The PDK used here is IHP SG13G2 with a modified .lib file: the timing, capacitance and power values were changed, while the .lef, .gds and wire RC files are unchanged. All results below are for the modified .lib, and differ from what the original PDK gives.

[src/rtl/alu_pkg.sv]
// Shared ALU op encoding, RV32 decode field constants and the default issue packet.
// Packet fields here use the 32-bit default width; width-generic users define their own.
package alu_pkg;

    typedef enum logic [1:0] {
        ADD_OP = 2'd0,
        SUB_OP = 2'd1,
        AND_OP = 2'd2,
        OR_OP  = 2'd3
    } alu_op_e;

    localparam logic [6:0] OPC_OP     = 7'b0110011;
    localparam logic [6:0] OPC_OP_IMM = 7'b0010011;

    localparam logic [2:0] F3_ADD_SUB = 3'b000;
    localparam logic [2:0] F3_AND     = 3'b111;
    localparam logic [2:0] F3_OR      = 3'b110;

    localparam logic [6:0] F7_BASE    = 7'b0000000;
    localparam logic [6:0] F7_SUB     = 7'b0100000;

    localparam int ALU_DATA_W = 32;

    typedef struct packed {
        alu_op_e                 op;
        logic [ALU_DATA_W-1:0]   elemA;
        logic [ALU_DATA_W-1:0]   elemB;
        logic [4:0]              rd;
    } issue_pkt_t;

    // Maps the three legal funct3 values shared by OP and OP_IMM; SUB is handled by the caller.
    function automatic logic f3_to_op(input logic [2:0] f3, output alu_op_e op);
        op = ADD_OP;
        case (f3)
            F3_ADD_SUB: begin op = ADD_OP; return 1'b1; end
            F3_AND:     begin op = AND_OP; return 1'b1; end
            F3_OR:      begin op = OR_OP;  return 1'b1; end
            default:    return 1'b0;
        endcase
    endfunction

endpackage

[src/rtl/alu_skid_buf.sv]
// Two-entry valid/ready skid buffer: slot0 drives the outputs, slot1 catches one
// extra accept while slot0 is stalled. Ready depends only on registered state.
module alu_skid_buf
    import alu_pkg::*;
#(
    parameter type T = issue_pkt_t
) (
    input  logic i_clk,
    input  logic i_rst_n,
    input  logic i_valid,
    output logic o_ready,
    input  T     i_data,
    output logic o_valid,
    input  logic i_ready,
    output T     o_data
);

    logic s0_full;
    logic s1_full;
    T     s0_data;
    T     s1_data;
    logic accept;

    assign accept  = i_valid && !s1_full;
    assign o_ready = !s1_full;
    assign o_valid = s0_full;
    assign o_data  = s0_data;

    // slot1 can only be occupied while slot0 is, so the empty-slot0 branch ignores it.
    always_ff @(posedge i_clk or negedge i_rst_n) begin
        if (!i_rst_n) begin
            s0_full <= 1'b0;
            s1_full <= 1'b0;
            s0_data <= '0;
            s1_data <= '0;
        end else if (!s0_full) begin
            if (accept) begin
                s0_data <= i_data;
                s0_full <= 1'b1;
            end
        end else if (i_ready) begin
            if (s1_full) begin
                s0_data <= s1_data;
                s1_full <= 1'b0;
            end else if (accept) begin
                s0_data <= i_data;
            end else begin
                s0_full <= 1'b0;
            end
        end else if (accept) begin
            s1_data <= i_data;
            s1_full <= 1'b1;
        end
    end

endmodule

[src/rtl/alu_issue_decoder.sv]
// Decodes RV32 OP/OP_IMM words into ALU issue packets behind a two-entry skid buffer.
// Illegal encodings are consumed, pulsed on o_illegal and counted, never issued.
module alu_issue_decoder
    import alu_pkg::*;
#(
    parameter int DATA_WIDTH = 32,
    parameter int CNT_W      = 8
) (
    input  logic                  i_clk,
    input  logic                  i_rst_n,
    input  logic                  i_valid,
    output logic                  o_ready,
    input  logic [31:0]           i_instr,
    input  logic [DATA_WIDTH-1:0] i_rs1_data,
    input  logic [DATA_WIDTH-1:0] i_rs2_data,
    output logic                  o_valid,
    input  logic                  i_ready,
    output alu_op_e               o_op,
    output logic [DATA_WIDTH-1:0] o_elemA,
    output logic [DATA_WIDTH-1:0] o_elemB,
    output logic [4:0]            o_rd,
    output logic                  o_illegal,
    output logic [CNT_W-1:0]      o_illegal_cnt
);

    typedef struct packed {
        alu_op_e                 op;
        logic [DATA_WIDTH-1:0]   elemA;
        logic [DATA_WIDTH-1:0]   elemB;
        logic [4:0]              rd;
    } pkt_t;

    logic [6:0] opcode;
    logic [2:0] funct3;
    logic [6:0] funct7;
    logic       dec_legal;
    pkt_t       dec_pkt;
    pkt_t       out_pkt;
    logic       accept;
    logic       push;
    logic       unused_instr_bits;

    assign opcode = i_instr[6:0];
    assign funct3 = i_instr[14:12];
    assign funct7 = i_instr[31:25];

    // Register indices are resolved upstream; only rd travels with the packet.
    assign unused_instr_bits = ^i_instr[24:15];

    always_comb begin
        alu_op_e f3_op;
        logic    f3_ok;
        dec_legal     = 1'b0;
        dec_pkt.op    = ADD_OP;
        dec_pkt.elemA = i_rs1_data;
        dec_pkt.elemB = i_rs2_data;
        dec_pkt.rd    = i_instr[11:7];
        f3_ok         = f3_to_op(funct3, f3_op);
        case (opcode)
            OPC_OP: begin
                if (funct7 == F7_BASE && f3_ok) begin
                    dec_legal  = 1'b1;
                    dec_pkt.op = f3_op;
                end else if (funct7 == F7_SUB && funct3 == F3_ADD_SUB) begin
                    dec_legal  = 1'b1;
                    dec_pkt.op = SUB_OP;
                end
            end
            OPC_OP_IMM: begin
                dec_pkt.elemB = DATA_WIDTH'($signed(i_instr[31:20]));
                if (f3_ok) begin
                    dec_legal  = 1'b1;
                    dec_pkt.op = f3_op;
                end
            end
            default: dec_legal = 1'b0;
        endcase
    end

    assign accept = i_valid && o_ready;
    assign push   = accept && dec_legal;

    alu_skid_buf #(
        .T (pkt_t)
    ) u_skid (
        .i_clk   (i_clk),
        .i_rst_n (i_rst_n),
        .i_valid (push),
        .o_ready (o_ready),
        .i_data  (dec_pkt),
        .o_valid (o_valid),
        .i_ready (i_ready),
        .o_data  (out_pkt)
    );

    assign o_op    = out_pkt.op;
    assign o_elemA = out_pkt.elemA;
    assign o_elemB = out_pkt.elemB;
    assign o_rd    = out_pkt.rd;

    always_ff @(posedge i_clk or negedge i_rst_n) begin
        if (!i_rst_n) begin
            o_illegal     <= 1'b0;
            o_illegal_cnt <= '0;
        end else begin
            o_illegal <= accept && !dec_legal;
            if (accept && !dec_legal && o_illegal_cnt != '1) begin
                o_illegal_cnt <= o_illegal_cnt + 1'b1;
            end
        end
    end

endmodule

[config.mk]
export PLATFORM = ihp-sg13g2
export DESIGN_NAME = alu_issue_decoder
export DESIGN_NICKNAME = d
export VERILOG_FILES = /design/src/rtl/alu_pkg.sv /design/src/rtl/alu_skid_buf.sv /design/src/rtl/alu_issue_decoder.sv
export SDC_FILE = /design/constraint.sdc
export NUM_CORES = 1
export LEC_CHECK = 0
export BUFFER_PORTS_ARGS = -buffer_cell sg13g2_buf_2
export CORE_MARGIN = 20
export CORE_UTILIZATION = 30
export CTS_CLUSTER_SIZE = 8
export DETAILED_ROUTE_END_ITERATION = 8
export LIB_FILES = /design/modified/sg13g2_stdcell_typ_1p20V_25C.lib
export SLEW_MARGIN = 20
export SYNTH_ARGS = -nofsm -noshare
export SYNTH_HDL_FRONTEND = slang
export SYNTH_SLANG_ARGS = --single-unit
export TNS_END_PERCENT = 1
[constraint.sdc]
create_clock -name i_clk -period 1.9 [get_ports i_clk]
set_input_delay 0.285 -clock i_clk [delete_from_list [all_inputs] [get_ports i_clk]]
set_output_delay 0.285 -clock i_clk [all_outputs]
set_load 0.05 [all_outputs]
[ihp-sg13g2_excerpts/config.mk]
# Excerpt of ihp-sg13g2/config.mk
# A value set with ?= is a default, which the design's own settings replace.
export DONT_USE_CELLS += \
sg13g2_lgcp_1 \
sg13g2_sighold \
sg13g2_slgcp_1 \
sg13g2_dfrbp_2
export IO_PLACER_V ?= Metal2
export IO_PLACER_H ?= Metal3
export CORE_MARGIN ?= 17.5
export PLACE_DENSITY ?= 0.65
export MIN_ROUTING_LAYER    ?= Metal2
export MAX_ROUTING_LAYER    ?= Metal5
[ihp-sg13g2_excerpts/tech.lef]
# Excerpt of ihp-sg13g2/lef/sg13g2_tech.lef
LAYER Metal1
  TYPE ROUTING ;
  DIRECTION HORIZONTAL ;
  PITCH 0.42 ;
  WIDTH 0.16 ;
END Metal1
LAYER Metal2
  TYPE ROUTING ;
  DIRECTION VERTICAL ;
  PITCH 0.48 ;
  WIDTH 0.20 ;
END Metal2
LAYER Metal3
  TYPE ROUTING ;
  DIRECTION HORIZONTAL ;
  PITCH 0.42 ;
  WIDTH 0.20 ;
END Metal3
LAYER Metal4
  TYPE ROUTING ;
  DIRECTION VERTICAL ;
  PITCH 0.48 ;
  WIDTH 0.20 ;
END Metal4
LAYER Metal5
  TYPE ROUTING ;
  DIRECTION HORIZONTAL ;
  PITCH 0.42 ;
  WIDTH 0.20 ;
END Metal5
# Excerpt of ihp-sg13g2/lef/sg13g2_stdcell.lef
SITE CoreSite
  CLASS CORE ;
  SIZE 0.48 BY 3.78 ;
END CoreSite
[ihp-sg13g2_excerpts/setRC.tcl]
# Excerpt of ihp-sg13g2/setRC.tcl
# Resistance in kohm and capacitance in pF, per um of wire. Final timing uses extracted values instead.
set_layer_rc -layer Metal2 -resistance 2.53519E-03 -capacitance 1.69121E-04
set_layer_rc -layer Metal3 -resistance 1.54329E-03 -capacitance 1.82832E-04
set_layer_rc -layer Metal4 -resistance 6.31424E-04 -capacitance 1.66454E-04
set_layer_rc -layer Metal5 -resistance 6.84051E-04 -capacitance 8.57431E-05
set_wire_rc -signal -resistance 2.07259E-03 -capacitance 1.73072E-04
set_wire_rc -clock -resistance 2.48603E-03 -capacitance 1.44812E-04
[ihp-sg13g2_excerpts/modified/cells.lib]
/* Modified .lib (not the original IHP SG13G2 values) */
/* An excerpt, not the whole library; the values are the modified ones that the flow read. Cells:
   for some kinds of gate, the type with the most total area after synthesis (run 1). Some cells of
   the worst setup path after layout (run 1) are included. Some of that path's arcs have their delay
   table, with only the index points near the path's slews and loads. The other tables are samples,
   cut to their first index points. Other cells, attributes and tables are omitted. */
/* /design/modified/sg13g2_stdcell_typ_1p20V_25C.lib (modified) */
library (sg13g2_stdcell_typ_1p20V_25C) {
  delay_model : table_lookup;
  capacitive_load_unit (1,pf);
  leakage_power_unit : "1pW";
  time_unit : "1ns";
  voltage_unit : "1V";
  input_threshold_pct_fall : 50;
  input_threshold_pct_rise : 50;
  nom_voltage : 1.2;
  output_threshold_pct_fall : 50;
  output_threshold_pct_rise : 50;
  slew_lower_threshold_pct_fall : 20;
  slew_lower_threshold_pct_rise : 20;
  slew_upper_threshold_pct_fall : 80;
  slew_upper_threshold_pct_rise : 80;
  power_lut_template (POWER_7x7ds1) {
    variable_1 : input_transition_time;
    variable_2 : total_output_net_capacitance;
  }
  lu_table_template (TIMING_DELAY_7x7ds1) {
    variable_1 : input_net_transition;
    variable_2 : total_output_net_capacitance;
  }
  power_lut_template (passive_POWER_7x1ds1) {
    variable_1 : input_transition_time;
  }
  cell (sg13g2_a21o_1) {
    area : 12.7008;
    cell_leakage_power : 167.794;
    pin (X) {
      direction : "output";
      function : "((A1*A2)+B1)";
      timing () {
        related_pin : "A1";
        timing_sense : positive_unate;
        timing_type : combinational;
        cell_rise (TIMING_DELAY_7x7ds1) {
          index_1 ("0.0186, 0.0966");
          index_2 ("0.001, 0.0234, 0.039");
          values ( \
            "0.100961, 0.189325, 0.244341", \
            "0.145804, 0.234324, 0.289314" \
          );
        }
      }
    }
    pin (A1) {
      direction : "input";
      capacitance : 0.00285346;
      rise_capacitance : 0.00284548;
      fall_capacitance : 0.00286145;
    }
    pin (A2) {
      direction : "input";
      capacitance : 0.00294771;
      rise_capacitance : 0.00299396;
      fall_capacitance : 0.00290144;
    }
    pin (B1) {
      direction : "input";
      capacitance : 0.00276321;
      rise_capacitance : 0.00283076;
      fall_capacitance : 0.00269568;
    }
  }
  cell (sg13g2_and4_1) {
    area : 14.5152;
    cell_leakage_power : 230.902;
    pin (X) {
      direction : "output";
      function : "(A*B*C*D)";
      timing () {
        related_pin : "A";
        timing_sense : positive_unate;
        timing_type : combinational;
        cell_rise (TIMING_DELAY_7x7ds1) {
          index_1 ("0.0186, 0.0966");
          index_2 ("0.001, 0.0234");
          values ( \
            "0.178639, 0.30874", \
            "0.22586, 0.357038" \
          );
        }
      }
    }
    pin (A) {
      direction : "input";
      capacitance : 0.00322289;
      rise_capacitance : 0.0032047;
      fall_capacitance : 0.00324107;
    }
    pin (B) {
      direction : "input";
      capacitance : 0.00339427;
      rise_capacitance : 0.00344115;
      fall_capacitance : 0.00334738;
    }
    pin (C) {
      direction : "input";
      capacitance : 0.00338802;
      rise_capacitance : 0.00344756;
      fall_capacitance : 0.00332848;
    }
    pin (D) {
      direction : "input";
      capacitance : 0.00339884;
      rise_capacitance : 0.00347122;
      fall_capacitance : 0.00332645;
    }
  }
  cell (sg13g2_buf_1) {
    area : 7.2576;
    cell_leakage_power : 114.73;
    pin (X) {
      direction : "output";
      function : "A";
    }
    pin (A) {
      direction : "input";
      capacitance : 0.00303294;
      rise_capacitance : 0.00307226;
      fall_capacitance : 0.00299363;
    }
  }
  cell (sg13g2_buf_4) {
    area : 14.5152;
    pin (X) {
      direction : "output";
      function : "A";
      timing () {
        related_pin : "A";
        timing_sense : positive_unate;
        timing_type : combinational;
        cell_fall (TIMING_DELAY_7x7ds1) {
          index_1 ("0.0186, 0.0966, 0.174");
          index_2 ("0.001, 0.0936, 0.156");
          values ( \
            "0.0593224, 0.120314, 0.153956", \
            "0.0948528, 0.156802, 0.190594", \
            "0.118299, 0.18223, 0.215991" \
          );
        }
      }
    }
    pin (A) {
      direction : "input";
      capacitance : 0.00496088;
      rise_capacitance : 0.00517133;
      fall_capacitance : 0.00475045;
    }
  }
  cell (sg13g2_dfrbpq_1) {
    area : 48.9888;
    cell_leakage_power : 576.883;
    pin (Q) {
      direction : "output";
      function : "IQ";
      timing () {
        related_pin : "CLK";
        timing_sense : non_unate;
        timing_type : rising_edge;
        cell_fall (TIMING_DELAY_7x7ds1) {
          index_1 ("0.0186, 0.0966");
          index_2 ("0.001, 0.0234, 0.039");
          values ( \
            "0.203656, 0.276036, 0.321725", \
            "0.2533, 0.325846, 0.371716" \
          );
        }
      }
    }
    pin (CLK) {
      direction : "input";
      capacitance : 0.00351749;
      rise_capacitance : 0.00377107;
      fall_capacitance : 0.00322165;
      internal_power () {
        rise_power (passive_POWER_7x1ds1) {
          index_1 ("0.0186, 0.0966");
          values ( \
            "0.00718042, 0.00692933" \
          );
        }
      }
    }
    pin (D) {
      direction : "input";
      capacitance : 0.00180292;
      rise_capacitance : 0.0017901;
      fall_capacitance : 0.00181574;
    }
    pin (RESET_B) {
      direction : "input";
      capacitance : 0.00646006;
      rise_capacitance : 0.00647267;
      fall_capacitance : 0.00644954;
    }
    ff (IQ,IQN) {
      clear : "RESET_B'";
      clocked_on : "CLK";
      next_state : "D";
    }
  }
  cell (sg13g2_inv_1) {
    area : 5.4432;
    cell_leakage_power : 55.4428;
    pin (Y) {
      direction : "output";
      function : "!(A)";
      timing () {
        related_pin : "A";
        timing_sense : negative_unate;
        timing_type : combinational;
        cell_rise (TIMING_DELAY_7x7ds1) {
          index_1 ("0.0186, 0.0966");
          index_2 ("0.001, 0.0234");
          values ( \
            "0.0201534, 0.083199", \
            "0.0390367, 0.124831" \
          );
        }
      }
    }
    pin (A) {
      direction : "input";
      capacitance : 0.00298215;
      rise_capacitance : 0.00303597;
      fall_capacitance : 0.00292834;
    }
  }
  cell (sg13g2_mux2_1) {
    area : 18.144;
    cell_leakage_power : 253.729;
    pin (X) {
      direction : "output";
      function : "(!S*A0)+(S*A1)";
      timing () {
        related_pin : "A0";
        timing_sense : positive_unate;
        timing_type : combinational;
        cell_rise (TIMING_DELAY_7x7ds1) {
          index_1 ("0.0186, 0.0966, 0.174");
          index_2 ("0.001, 0.0234, 0.039");
          values ( \
            "0.0816506, 0.154637, 0.200513", \
            "0.118354, 0.191684, 0.23766", \
            "0.14333, 0.217583, 0.263707" \
          );
        }
      }
      internal_power () {
        related_pin : "S";
        rise_power (POWER_7x7ds1) {
          index_1 ("0.0186, 0.0966");
          index_2 ("0.001, 0.0234, 0.039");
          values ( \
            "0.00535529, 0.00557985, 0.00559607", \
            "0.0053014, 0.00551457, 0.00554903" \
          );
        }
      }
    }
    pin (A0) {
      direction : "input";
      capacitance : 0.00336447;
      rise_capacitance : 0.00341584;
      fall_capacitance : 0.00331308;
    }
    pin (A1) {
      direction : "input";
      capacitance : 0.00349038;
      rise_capacitance : 0.00354155;
      fall_capacitance : 0.00343921;
    }
    pin (S) {
      direction : "input";
      capacitance : 0.00611088;
      rise_capacitance : 0.00616687;
      fall_capacitance : 0.00605488;
    }
  }
  cell (sg13g2_nand2_1) {
    area : 7.2576;
    cell_leakage_power : 89.3702;
    pin (Y) {
      direction : "output";
      function : "!(A*B)";
      internal_power () {
        related_pin : "B";
        rise_power (POWER_7x7ds1) {
          index_1 ("0.0186, 0.0966, 0.174");
          index_2 ("0.001, 0.0234");
          values ( \
            "0.00184142, 0.0019807", \
            "0.00169741, 0.0018522", \
            "0.00180724, 0.00179398" \
          );
        }
      }
    }
    pin (A) {
      direction : "input";
      capacitance : 0.00294365;
      rise_capacitance : 0.00298619;
      fall_capacitance : 0.0029011;
    }
    pin (B) {
      direction : "input";
      capacitance : 0.00303768;
      rise_capacitance : 0.00315795;
      fall_capacitance : 0.0029174;
    }
  }
  cell (sg13g2_nand2b_1) {
    area : 9.072;
    pin (Y) {
      direction : "output";
      function : "!(!A_N*B)";
      timing () {
        related_pin : "A_N";
        timing_sense : positive_unate;
        timing_type : combinational;
        cell_fall (TIMING_DELAY_7x7ds1) {
          index_1 ("0.0186, 0.0966, 0.174");
          index_2 ("0.001, 0.0234");
          values ( \
            "0.0733009, 0.185663", \
            "0.110984, 0.22404", \
            "0.134363, 0.247766" \
          );
        }
      }
    }
    pin (A_N) {
      direction : "input";
      capacitance : 0.00228702;
      rise_capacitance : 0.00231754;
      fall_capacitance : 0.00225651;
    }
    pin (B) {
      direction : "input";
      capacitance : 0.00308588;
      rise_capacitance : 0.00320658;
      fall_capacitance : 0.00296518;
    }
  }
  cell (sg13g2_nor3_1) {
    area : 9.072;
    cell_leakage_power : 74.1656;
    pin (Y) {
      direction : "output";
      function : "!(A+B+C)";
    }
    pin (A) {
      direction : "input";
      capacitance : 0.00448636;
      rise_capacitance : 0.00442549;
      fall_capacitance : 0.00454721;
    }
    pin (B) {
      direction : "input";
      capacitance : 0.00450317;
      rise_capacitance : 0.00448885;
      fall_capacitance : 0.0045175;
    }
    pin (C) {
      direction : "input";
      capacitance : 0.00431915;
      rise_capacitance : 0.00443451;
      fall_capacitance : 0.0042038;
    }
  }
  cell (sg13g2_nor4_1) {
    area : 10.8864;
    pin (Y) {
      direction : "output";
      function : "!(A+B+C+D)";
      timing () {
        related_pin : "A";
        timing_sense : negative_unate;
        timing_type : combinational;
        cell_rise (TIMING_DELAY_7x7ds1) {
          index_1 ("0.0966, 0.174");
          index_2 ("0.001, 0.0234");
          values ( \
            "0.20186, 0.584402", \
            "0.225957, 0.612014" \
          );
        }
      }
    }
    pin (A) {
      direction : "input";
      capacitance : 0.00445026;
      rise_capacitance : 0.00439908;
      fall_capacitance : 0.00450142;
    }
    pin (B) {
      direction : "input";
      capacitance : 0.00447447;
      rise_capacitance : 0.00446087;
      fall_capacitance : 0.00448806;
    }
    pin (C) {
      direction : "input";
      capacitance : 0.00442877;
      rise_capacitance : 0.00444939;
      fall_capacitance : 0.00440814;
    }
    pin (D) {
      direction : "input";
      capacitance : 0.00422056;
      rise_capacitance : 0.00435745;
      fall_capacitance : 0.00408369;
    }
  }
  cell (sg13g2_o21ai_1) {
    area : 9.072;
    cell_leakage_power : 129.173;
    pin (Y) {
      direction : "output";
      function : "!((A1+A2)*B1)";
      timing () {
        related_pin : "A2";
        timing_sense : negative_unate;
        timing_type : combinational;
        cell_rise (TIMING_DELAY_7x7ds1) {
          index_1 ("0.0186, 0.0966, 0.174");
          index_2 ("0.001, 0.0234");
          values ( \
            "0.0497112, 0.183909", \
            "0.0747128, 0.214193", \
            "0.0922607, 0.243776" \
          );
        }
      }
    }
    pin (A1) {
      direction : "input";
      capacitance : 0.00428187;
      rise_capacitance : 0.00439951;
      fall_capacitance : 0.00416423;
    }
    pin (A2) {
      direction : "input";
      capacitance : 0.00424256;
      rise_capacitance : 0.00447998;
      fall_capacitance : 0.00400515;
    }
    pin (B1) {
      direction : "input";
      capacitance : 0.00407623;
      rise_capacitance : 0.00419052;
      fall_capacitance : 0.00396194;
    }
  }
  cell (sg13g2_or3_1) {
    area : 12.7008;
    cell_leakage_power : 199.954;
    pin (X) {
      direction : "output";
      function : "(A+B+C)";
      timing () {
        related_pin : "A";
        timing_sense : positive_unate;
        timing_type : combinational;
        cell_rise (TIMING_DELAY_7x7ds1) {
          index_1 ("0.0186, 0.0966, 0.174");
          index_2 ("0.001, 0.0234");
          values ( \
            "0.0690753, 0.141451", \
            "0.112823, 0.18562", \
            "0.142566, 0.216532" \
          );
        }
      }
    }
    pin (A) {
      direction : "input";
      capacitance : 0.0025164;
      rise_capacitance : 0.00252667;
      fall_capacitance : 0.00250615;
    }
    pin (B) {
      direction : "input";
      capacitance : 0.0024518;
      rise_capacitance : 0.00248745;
      fall_capacitance : 0.00241615;
    }
    pin (C) {
      direction : "input";
      capacitance : 0.00233099;
      rise_capacitance : 0.00242441;
      fall_capacitance : 0.00223758;
    }
  }
  cell (sg13g2_xnor2_1) {
    area : 14.5152;
    cell_leakage_power : 155.814;
    pin (Y) {
      direction : "output";
      function : "!(A^B)";
      timing () {
        related_pin : "A";
        timing_sense : non_unate;
        timing_type : combinational;
        cell_rise (TIMING_DELAY_7x7ds1) {
          index_1 ("0.0186, 0.0966, 0.174");
          index_2 ("0.001, 0.0234");
          values ( \
            "0.069627, 0.238611", \
            "0.10488, 0.279786", \
            "0.12678, 0.31535" \
          );
        }
      }
    }
    pin (A) {
      direction : "input";
      capacitance : 0.00567801;
      rise_capacitance : 0.00571153;
      fall_capacitance : 0.00564449;
    }
    pin (B) {
      direction : "input";
      capacitance : 0.00513919;
      rise_capacitance : 0.00516071;
      fall_capacitance : 0.00511768;
    }
  }
}
The following results are with the modified .lib, not the original.
; ---- Cells and area after synthesis (run 1), for the excerpt's cell types
[synth_cell_usage]
columns = cell_type, count, area_um2
row1 = dfrbpq_1, 153, 7495.3
row2 = nand2_1, 112, 812.9
row3 = mux2_1, 39, 707.6
row4 = o21ai_1, 76, 689.5
row5 = a21o_1, 41, 520.7
row6 = nor3_1, 35, 317.5
row7 = buf_1, 35, 254.0
row8 = inv_1, 33, 179.6
row9 = and4_1, 4, 58.1
row10 = xnor2_1, 4, 58.1
row11 = buf_4, 3, 43.5
row12 = nand2b_1, 4, 36.3
row13 = or3_1, 2, 25.4
row14 = nor4_1, 1, 10.9
row15 = types not in the excerpt (19), 129, 1453.3
row16 = total, 671, 12662.7

; ---- Slew, load and delay along the final worst setup path (run 1)
; Extracted parasitics: loads include the wires, and delays are computed at the effective capacitance, not at the whole load.
[layout_path_start]
path_kind = register to register
launch_clk_at_ns = 0.3829
[layout_arcs]
columns = cell_type, pins, edges, wire_delay_in_ns, input_transition_ns, fanout, load_cap_pF, cell_delay_ns
row1 = dfrbpq_1, CLK -> Q, rise -> fall, 0.0000, 0.0251, 2, 0.0063, 0.2249
row2 = nand2b_1, A_N -> Y, fall -> fall, 0.0000, 0.0379, 1, 0.0134, 0.1447
row3 = nor4_1, A -> Y, fall -> rise, 0.0002, 0.1031, 1, 0.0044, 0.2617
row4 = buf_1, A -> X, rise -> rise, 0.0000, 0.2093, 3, 0.0125, 0.1378
row5 = nand4_1, D -> Y, rise -> fall, 0.0001, 0.0601, 2, 0.0095, 0.1930
row6 = buf_1, A -> X, fall -> fall, 0.0001, 0.1631, 3, 0.0145, 0.1306
row7 = buf_4, A -> X, fall -> fall, 0.0001, 0.0534, 7, 0.0487, 0.1062
row8 = buf_4, A -> X, fall -> fall, 0.0011, 0.0487, 2, 0.0127, 0.0807
row9 = buf_1, A -> X, fall -> fall, 0.0002, 0.0241, 8, 0.0362, 0.1318
row10 = buf_1, A -> X, fall -> fall, 0.0004, 0.1115, 1, 0.0047, 0.0938
row11 = o21ai_1, A2 -> Y, fall -> rise, 0.0000, 0.0260, 1, 0.0055, 0.0793
[layout_path_end]
t_arrival_ns = 1.9699
required_time_ns = 2.1125
setup_slack_ns = 0.1426

The following results are with the modified .lib, not the original.
==> results of run 1 <==
registers in the layout, indices dropped and copies added (netlist names):
register        cells
u_skid.s1_data     71
u_skid.s1_full      1
u_skid.o_data      71
u_skid.o_valid      1
o_illegal           1
o_illegal_cnt       8
power groups by stage:
stage               Sequential, W  Combinational, W  Clock, W
floorplan                 0.00316          0.000108         0
global placement          0.00300          0.000514         0
detailed placement        0.00300          0.000522         0
CTS                       0.00297          0.000523   0.00317
global route              0.00298          0.000561   0.00332
finish                    0.00297          0.000517   0.00312
synth_stat cells, types with 3 or more instances:
| master | count | area (sq um) |
|---|---|---|
| and3_1 | 3 | 38.1 |
| a21o_1 | 41 | 521 |
| and2_1 | 6 | 54.4 |
| nand2_1 | 112 | 813 |
| inv_1 | 33 | 180 |
| a21oi_1 | 33 | 299 |
| buf_2 | 16 | 145 |
| nand4_1 | 7 | 76.2 |
| nand2b_1 | 4 | 36.3 |
| nor2b_1 | 12 | 109 |
| and4_1 | 4 | 58.1 |
| xnor2_1 | 4 | 58.1 |
| mux2_1 | 39 | 708 |
| dfrbpq_1 | 153 | 7500 |
| buf_4 | 3 | 43.5 |
| buf_8 | 3 | 70.8 |
| a221oi_1 | 32 | 464 |
| buf_1 | 35 | 254 |
| nor3_1 | 35 | 318 |
| o21ai_1 | 76 | 689 |
| nand3_1 | 6 | 54.4 |
area by class of cell:
| cell class | instances | area, sq um |
|---|---|---|
| fill | 2485 | 24600 |
| sequential | 153 | 7500 |
| multi-input combinational | 428 | 4470 |
| timing repair buffer | 307 | 2770 |
| clock buffer | 56 | 1570 |
| inverter | 33 | 180 |
placed cells by master (no fill, tap or decap), drive strengths merged, types with 3 or more instances in the layout:
master / netlist / layout
and4: 4 / 4
nor3: 36 / 36
o21ai: 76 / 76
and3: 3 / 3
nand3: 6 / 6
xnor2: 4 / 4
a21o: 41 / 41
dfrbpq: 153 / 153
nand2: 113 / 113
mux2: 39 / 39
and2: 6 / 6
inv: 33 / 33
nor2b: 13 / 13
buf: 57 / 363
nand2b: 5 / 5
a221oi: 32 / 32
nand4: 7 / 7
a21oi: 33 / 33
routing by layer:
layer | up-vias | global-route usage [%] | wire (um)
Metal1 | 3072 | - | -
Metal5 | - | 0 | 0
Metal2 | 2578 | 14.8 | 15100
Metal3 | 28 | 11.0 | 13500
Metal4 | 0 | 0 | 134
stage by stage:
stage / setup slack (ns) / instances
5_1_grt: 0.0425 / 977
3_3_place_gp: 0.0299 / 920
2_1_floorplan: 0.151 / 671
6_report: 0.143 / 977
4_1_cts: 0.162 / 977
3_5_place_dp: -0.00280 / 921
path summary, 6_finish.rpt:
path,depth (start not counted),to,startpoint
setup / recovery,10,u_skid.s1_data[18],u_skid.s1_full
hold / removal,2,u_skid.s1_data[3],i_instr[10]
setup reg to reg,10,u_skid.s1_data[18],u_skid.s1_full
hold reg to reg,2,u_skid.s1_data[22],u_skid.s1_data[22]
max in group asynchronous,3,u_skid.s1_data[23],i_rst_n
min in group asynchronous,2,u_skid.o_data[49],i_rst_n
worst max-delay path, stage by stage, from the launching register on:
cell      delay (ns)
dfrbpq_1        0.22
nand2b_1        0.14
nor4_1          0.26
buf_1           0.14
nand4_1         0.19
buf_1           0.13
buf_4           0.11
buf_4           0.08
buf_1           0.13
buf_1           0.09
o21ai_1         0.08
kinds of logic after synthesis:
kind of cell	synth area share (%)
muxes	5.59
xor gates and xnor gates	0.573
buffers and inverters	5.47
DFF	59.2
and+or+nand+nor	13.5
AOI/OAI and AO/OA	15.7
==> results.py, run 1 <==
metrics = {
    "status": {
        "status": "complete, but fails checks",
        "violations": "fanout limit",
    },
    "sta": {
        "slew_headroom_pct": 85.7,
        "worst_slew_pin_slew_ns": 0.359,
        "final_hold_viol_count": 0,
        "drv_fanout": 1,
        "setup_tns_ns": 0,
        "setup_viol": 0,
        "fin_skew_ns": 0.0241,
        "holdWs_ns": 0.0959,
        "maxSlewViolCount": 0,
        "timing.fmax_ghz": 0.569,
        "rsz0062_at_grt": "no",
        "period_share_pct": 92.5,
        "min_period_ns": 1.76,
    },
    "floorplan": {
        "tap_cells": 0,
        "rows": 53,
        "die_area_sq_um": 60200,
        "die-height_um": 245,
        "fp.dieW_um": 245,
        "ios": 182,
        "core_area_sq_um": 41100,
        "initial_core_util_pct": 30.8,
    },
    "yosys": {
        "yosysSeqAreaShare_pct": 59.2,
        "yosys_warnings": 1,
        "syn_inst": 671,
        "syn_area_per_cell_sq_um": 18.9,
        "synth.distinct_cells": 33,
        "yosys_register_bits": 153,
        "yosys_most_used_dff": "dfrbpq_1",
        "synth_nets": 771,
        "syn_area_sq_um": 12700,
    },
    "detailed_routing": {
        "dr.pass1.iters": 4,
        "drt_iter0_drc": 189,
        "drcViolationCount": 0,
        "num_vias": 5678,
        "avgRoutedWirePerCell_um": 29.4,
        "vias_per_cell": 5.81,
        "drt_wl_total_um": 28700,
        "ant_nets": 0,
    },
    "pwr": {
        "max-vdd-ir-drop_v": 0.00670,
        "p_comb_share_pct": 7.8,
        "p_sw_share_pct": 26.7,
        "pwr-share-seq_pct": 44.9,
        "clkPwrFrac_pct": 47.2,
        "switchingPower_w": 0.00177,
        "power_leakage_nw": 2530,
        "internal_power_w": 0.00485,
        "power.total_w": 0.00662,
        "power.density_nw_per_um2": 401,
    },
    "clocking": {
        "cts_max_path_buffers": 3,
        "cts_tree": "done",
        "postCtsSetupBuffers": 0,
        "cts_buffers": 49,
        "cts_resized": 0,
        "cts-root-buf": "buf_8",
        "cts_max_level": 5,
        "cts_hold_buf": 0,
        "clock_sinks": 153,
        "clkSlewWorstSetupHoldPaths_ns": 0.03,
        "clock_latency_ns": 0.41,
    },
    "layout": {
        "drive_above_1_share_pct": 27.8,
        "areaGrowthSynthToFinish_pct": 30.2,
        "diodes": 0,
        "post-route-util_pct": 40.2,
        "nets": 1072,
        "fin_area_sq_um": 16500,
    },
    "global_routing": {
        "grt-ovfl-total": 0,
        "grt_pass1_vias": 6357,
        "grt_max_degree": 17,
        "grt_pass1_wl_um": 44200,
        "grt_util_all_layers_pct": 6.37,
        "antenna_found_initial": 0,
    },
    "worst_setup_path": {
        "crit_path_end_kind": "register",
        "worst-path-max-fanout": 8,
        "arrival_ns": 1.97,
        "path_class": "register to register",
        "r2r_slack_ns": 0.14,
        "cp_data_required_time_ns": 2.11,
        "start_kind": "register",
    },
    "placed_design": {
        "gp_congestion": 0.585,
        "port_buffers": 176,
        "placed_cell_area_sq_um": 14900,
        "dp_hpwl_um": 22700,
    },
    "hold_path": {
        "hp-class": "input pin to register",
    },
    "run": {
        "drv_cap": 0,
    },
}
(Power assumes the default switching activity.)
==> run 2: changes to the inputs <==
--- a/config.mk
+++ b/config.mk
@@ -5,11 +5,13 @@
 export SDC_FILE = /design/constraint.sdc
 export NUM_CORES = 1
 export LEC_CHECK = 0
+export ABC_AREA = 1
 export BUFFER_PORTS_ARGS = -buffer_cell sg13g2_buf_2
 export CORE_MARGIN = 20
 export CORE_UTILIZATION = 30
 export CTS_CLUSTER_SIZE = 8
 export DETAILED_ROUTE_END_ITERATION = 8
+export GPL_TIMING_DRIVEN = 0
 export LIB_FILES = /design/modified/sg13g2_stdcell_typ_1p20V_25C.lib
 export SLEW_MARGIN = 20
 export SYNTH_ARGS = -nofsm -noshare
The following results are with the modified .lib, not the original.
==> run 2 against run 1 <==
Net effect: the run still ends with fanout limit unresolved; combinational power is 40% higher; critical endpoint is now u_skid.o_data[56]; wire length is 28% higher; via count is 24% higher; area after synthesis is 10% higher; worst setup slack worse by 0.032 ns; clock power is 2% higher; count of clock-buffer cells in the layout stayed put; largest power group unchanged; final cell count is 29% higher; core utilization is 1.0 points lower; flip-flop and latch count stayed put; first-iteration DRC count is 78% higher; highest routed layer is now Metal5.
==> results.py, run 2 <==
metrics = {
    "worst_setup_path": {
        "path_class": "input pin to register",
        "worst-path-max-fanout": 8,
        "crit_path_end_kind": "register",
        "cp_data_required_time_ns": 2.13,
        "r2r_slack_ns": 0.18,
        "crit_end": "u_skid.o_data[56]",
        "r2r_start": "u_skid.o_valid",
        "cp-startpoint": "i_instr[6]",
        "start_kind": "input pin",
        "reg2reg_to": "u_skid.s1_data[21]",
        "arrival_ns": 2.02,
        "rr_worst_depth": 8,
    },
    "placed_design": {
        "gp_congestion": 0.528,
        "dp.cells": 1206,
        "preCtsSetupSlack_ns": -0.862,
        "placed_cell_area_sq_um": 16200,
        "dp_hpwl_um": 29300,
        "port_buffers": 176,
    },
    "yosys": {
        "synth_nets": 1047,
        "synth.distinct_cells": 22,
        "ys_top_cells_by_count": "nand2_1, o21ai_1, inv_1, dfrbpq_1, nand3_1",
        "yosys.cell_count.top_type": "nand2_1",
        "synth.area.top_cells": "dfrbpq_1, o21ai_1, nand2_1, inv_1, buf_4",
        "yosys_register_bits": 153,
        "yosys_most_used_dff": "dfrbpq_1",
        "yosys_warnings": 1,
        "syn_inst": 947,
        "syn_area_sq_um": 14000,
        "synthDominantCellAreaShare_pct": 53.7,
        "synth.largest_area_cell": "dfrbpq_1",
        "syn_area_per_cell_sq_um": 14.7,
        "yosysSeqAreaShare_pct": 53.7,
    },
    "floorplan": {
        "tap_cells": 0,
        "rows": 56,
        "fp.dieW_um": 256,
        "core_area_sq_um": 45600,
        "initial_core_util_pct": 30.6,
        "ios": 182,
        "die_area_sq_um": 65400,
        "die-height_um": 256,
    },
    "hold_path": {
        "hold_start": "i_ready",
        "hp-class": "input pin to register",
    },
    "status": {
        "status": "complete, but fails checks",
        "violations": "fanout limit",
    },
    "sta": {
        "slew_headroom_pct": 87.2,
        "timing.fmax_ghz": 0.559,
        "drv_fanout": 1,
        "holdWs_ns": 0.0760,
        "final_hold_viol_count": 0,
        "maxSlewViolCount": 0,
        "min_period_ns": 1.79,
        "worst_slew_pin_slew_ns": 0.321,
        "fin_skew_ns": 0.0257,
        "setup_viol": 0,
        "period_share_pct": 94.2,
        "rsz0062_at_grt": "yes",
        "setup_ws_ns": 0.110,
    },
    "pwr": {
        "power.density_nw_per_um2": 389,
        "max-vdd-ir-drop_v": 0.0133,
        "power_leakage_nw": 2810,
    },
    "layout": {
        "diodes": 0,
        "mostFrequentLayoutCells": "nand2_1, o21ai_1, buf_2",
        "post-route-util_pct": 39.1,
        "final_cells": 1264,
        "layout_commonest_cell": "nand2_1",
        "drive_above_1_share_pct": 24.3,
        "nets": 1359,
        "fill_cells": 2958,
        "fin_area_sq_um": 17900,
        "areaGrowthSynthToFinish_pct": 27.9,
    },
    "global_routing": {
        "antenna_found_initial": 0,
        "grt-ovfl-total": 0,
        "grt_pass1_wl_um": 54000,
        "grt_pass1_vias": 7392,
        "grt_max_degree": 17,
        "grt_util_all_layers_pct": 7.42,
    },
    "run": {
        "drv_cap": 0,
    },
    "detailed_routing": {
        "wl_metal4_um": 635,
        "drt_iter0_drc": 337,
        "drcViolationCount": 0,
        "dr.pass1.iters": 5,
        "avgRoutedWirePerCell_um": 29.2,
        "ant_nets": 0,
        "drt_wl_total_um": 36900,
        "metal3_length_um": 16700,
        "metal2_length_um": 19500,
        "num_vias": 7062,
        "vias_per_cell": 5.59,
    },
    "clocking": {
        "clkSlewWorstSetupHoldPaths_ns": 0.03,
        "cts_tree": "done",
        "cts-root-buf": "buf_8",
        "cts_buffers": 49,
        "cts_hold_buf": 0,
        "clock_latency_ns": 0.41,
        "clock_sinks": 153,
        "cts_max_path_buffers": 3,
        "cts_max_level": 5,
    },
}
[run 2: layout make-up]
| type | instances | area [sq um] | share of cell area (%) |
|---|---|---|---|
| repair buffers | 261 | 2320 | 13.0 |
| plain buffers | 58 | 757 | 4.24 |
| clock buffers | 56 | 1570 | 8.78 |
| flip-flops and latches | 153 | 7500 | 42.0 |
| multi-input cells | 569 | 4790 | 26.8 |
| inverters | 167 | 918 | 5.14 |
[run 2: where the power goes]
group,switching (W),total [W],internal [W]
sequential,0.0000838,0.00305,0.00297
clock,0.00139,0.00317,0.00178
combinational,0.000534,0.000725,0.000192
total,0.00200,0.00695,0.00494
[run 2: per-stage QoR]
stage	power, W	setup TNS (ns)
2_1_floorplan	0.00352	0
3_3_place_gp	0.00379	-154.97
3_5_place_dp	0.00381	-90.43
4_1_cts	0.00698	0
5_1_grt	0.00722	-0.0832
6_report	0.00695	0
[run 2: cells by family (layout without fill, tap and decap cells)]
group                     count (synthesis)  in the layout  share of synthesized area (%)
muxes                                     7              7                          0.910
DFF                                     153            153                           53.7
AOI/OAI and AO/OA                       240            240                           15.6
and+or+nand+nor                         321            321                           17.7
xor gates and xnor gates                  1              1                          0.104
buffers and inverters                   225            542                           12.0
[run 2: worst min path at each step]
stage / end / slack (ns) / depth (start not counted)
2_1_floorplan: u_skid.s1_data[39] / 0.34 / 2
3_3_place_gp: u_skid.s1_data[18] / 0.35 / 2
3_5_place_dp: u_skid.s1_data[38] / 0.36 / 2
4_1_cts: u_skid.s1_full / 0.05 / 2
5_1_grt: u_skid.s1_data[37] / 0.02 / 3
6_report: u_skid.s1_full / 0.08 / 2
[run 2: repair_timing]
item                                    in CTS  in global routing
endpoints found under the setup margin     114                109
hold endpoints to repair                     0                  0
setup buffers                                0                  2
resized for setup                           21                 17
[run 2: routing by layer]
layer	GRT usage (%)	share of wire [%]
Metal5	0	0.014
Metal4	0	1.7
Metal3	12.1	45
Metal2	18.2	53
[run 2: worst max-delay path: stages]
cell and delay (ns):
buf_2 0.05, inv_1 0.03, nand2_1 0.05, inv_1 0.03, nand3_1 0.09, inv_1 0.06, nand2_1 0.07, buf_4 0.10
buf_4 0.11, o21ai_1 0.08, nand2_2 0.10, nand2_2 0.08, nand2_2 0.12, buf_2 0.15, buf_4 0.13, buf_4 0.09
buf_1 0.16, o21ai_1 0.10, inv_1 0.05, o21ai_1 0.07
==> run 3: changes to the inputs <==
--- a/config.mk
+++ b/config.mk
@@ -8,11 +8,12 @@
 export ABC_AREA = 1
 export BUFFER_PORTS_ARGS = -buffer_cell sg13g2_buf_2
 export CORE_MARGIN = 20
-export CORE_UTILIZATION = 30
+export CORE_UTILIZATION = 55
 export CTS_CLUSTER_SIZE = 8
 export DETAILED_ROUTE_END_ITERATION = 8
 export GPL_TIMING_DRIVEN = 0
 export LIB_FILES = /design/modified/sg13g2_stdcell_typ_1p20V_25C.lib
+export PLACE_DENSITY = 0.82
 export SLEW_MARGIN = 20
 export SYNTH_ARGS = -nofsm -noshare
 export SYNTH_HDL_FRONTEND = slang
The following results are with the modified .lib, not the original.
==> run 3 against run 2 <==
Net effect: the flow still finishes with violations (fanout limit); core utilization up 33 points; register-to-register slack worse by 0.09 ns; wire length down 10%; maximum frequency down 1.3%; final cell count about the same; largest cell class unchanged; largest power group unchanged.
==> results.py, run 3 (synthesis gave the netlist of run 2 again) <==
metrics = {
    "run": {
        "drv_cap": 0,
    },
    "detailed_routing": {
        "dr.pass1.iters": 5,
        "drt_iter0_drc": 454,
        "drcViolationCount": 0,
        "drt_wl_total_um": 33100,
        "ant_nets": 0,
        "avgRoutedWirePerCell_um": 26.2,
        "vias_per_cell": 5.76,
        "num_vias": 7278,
    },
    "placed_design": {
        "dp_hpwl_um": 25700,
        "placed_cell_area_sq_um": 16200,
        "dp.cells": 1205,
        "port_buffers": 176,
        "preCtsSetupSlack_ns": -0.774,
        "gp_congestion": 0.542,
    },
    "status": {
        "violations": "fanout limit",
        "status": "complete, but fails checks",
    },
    "pwr": {
        "power_leakage_nw": 752,
        "max-vdd-ir-drop_v": 0.00876,
        "power.density_nw_per_um2": 388,
    },
    "layout": {
        "nets": 1358,
        "final_cells": 1263,
        "layout_commonest_cell": "nand2_1",
        "mostFrequentLayoutCells": "nand2_1, o21ai_1, buf_2",
        "areaGrowthSynthToFinish_pct": 27.8,
        "post-route-util_pct": 72.4,
        "fin_area_sq_um": 17800,
        "drive_above_1_share_pct": 24.4,
        "diodes": 0,
    },
    "hold_path": {
        "hp-class": "input pin to register",
        "hold_path_end": "u_skid.s1_full",
        "hold_depth": 2,
        "hold_start": "i_ready",
    },
    "clocking": {
        "cts_max_level": 5,
        "cts_max_path_buffers": 3,
        "cts_tree": "done",
        "clkSlewWorstSetupHoldPaths_ns": 0.03,
        "cts-root-buf": "buf_8",
        "clock_latency_ns": 0.40,
        "cts_buffers": 49,
        "clock_sinks": 153,
    },
    "sta": {
        "maxSlewViolCount": 0,
        "timing.fmax_ghz": 0.552,
        "period_share_pct": 95.4,
        "rsz0062_at_grt": "no",
        "fin_skew_ns": 0.00767,
        "holdWs_ns": 0.0783,
        "setup_viol": 0,
        "final_hold_viol_count": 0,
        "drv_fanout": 1,
        "setup_ws_ns": 0.0872,
        "slew_headroom_pct": 89.1,
        "min_period_ns": 1.81,
        "worst_slew_pin_slew_ns": 0.273,
    },
    "global_routing": {
        "grt_pass1_wl_um": 49500,
        "grt-ovfl-total": 0,
        "grt_pass1_vias": 7170,
        "grt_max_degree": 17,
        "grt_util_all_layers_pct": 11.0,
        "antenna_found_initial": 0,
    },
    "worst_setup_path": {
        "reg2reg_to": "u_skid.s1_data[12]",
        "rr_worst_depth": 8,
        "cp_data_required_time_ns": 2.13,
        "arrival_ns": 2.05,
        "worst-path-max-fanout": 8,
        "crit_path_end_kind": "register",
        "cp-startpoint": "u_skid.o_valid",
        "start_kind": "register",
        "r2r_start": "u_skid.o_valid",
        "path_class": "register to register",
        "r2r_slack_ns": 0.09,
    },
    "floorplan": {
        "tap_cells": 0,
        "ios": 182,
        "fp.dieW_um": 199,
        "die-height_um": 199,
        "rows": 41,
        "initial_core_util_pct": 56.7,
        "die_area_sq_um": 39700,
        "core_area_sq_um": 24600,
    },
}
run 3: worst max-delay path: stages, from the launching register on:
cell and delay [ns]:
dfrbpq_1 0.28, nand2_1 0.14, buf_1 0.14, buf_1 0.22, buf_1 0.18, buf_1 0.24, buf_1 0.20, buf_2 0.18
o21ai_1 0.08
run 3: power by group:
group,switching (W),internal [W]
clock,0.00136,0.00178
combinational,0.000529,0.000191
sequential,0.0000851,0.00297
total,0.00197,0.00494
run 3: cell type report:
| type | instances | area (sq um) |
|---|---|---|
| sequential | 153 | 7500 |
| inverter | 167 | 918 |
| timing repair buffer | 260 | 2300 |
| multi-input combinational | 569 | 4790 |
| clock buffer | 56 | 1570 |
| fill | 1149 | 6790 |
| buffer | 58 | 757 |
run 3: worst max path at each step:
stage	slack, ns	to	depth (start not counted)
after floorplan	0.07	o_illegal_cnt[3]	16
after global placement	-0.94	u_skid.o_data[65]	1
after detailed placement	-0.77	u_skid.s1_data[40]	19
after CTS	0.0001	u_skid.s1_data[26]	19
after global routing	0.005	u_skid.s1_data[9]	8
final	0.09	u_skid.s1_data[12]	8
run 3: per-stage QoR:
stage / setup TNS, ns / power, W
2_1_floorplan: 0 / 0.00352
3_3_place_gp: -134.39 / 0.00377
3_5_place_dp: -79.62 / 0.00380
4_1_cts: 0 / 0.00692
5_1_grt: 0 / 0.00715
6_report: 0 / 0.00691
run 3: per-layer routing:
layer	routed length (um)	track usage [%]
Metal5	0	0
Metal4	1060	0.0788
Metal3	14300	17.0
Metal2	17800	28.2
run 3: what timing repair did:
item                       in CTS  in global routing
pin swaps                       0                  3
setup endpoints to repair     104                105
resized for setup              14                 23
setup buffers                   0                  2
hold buffers                    0                  0
cloned                          0                  0
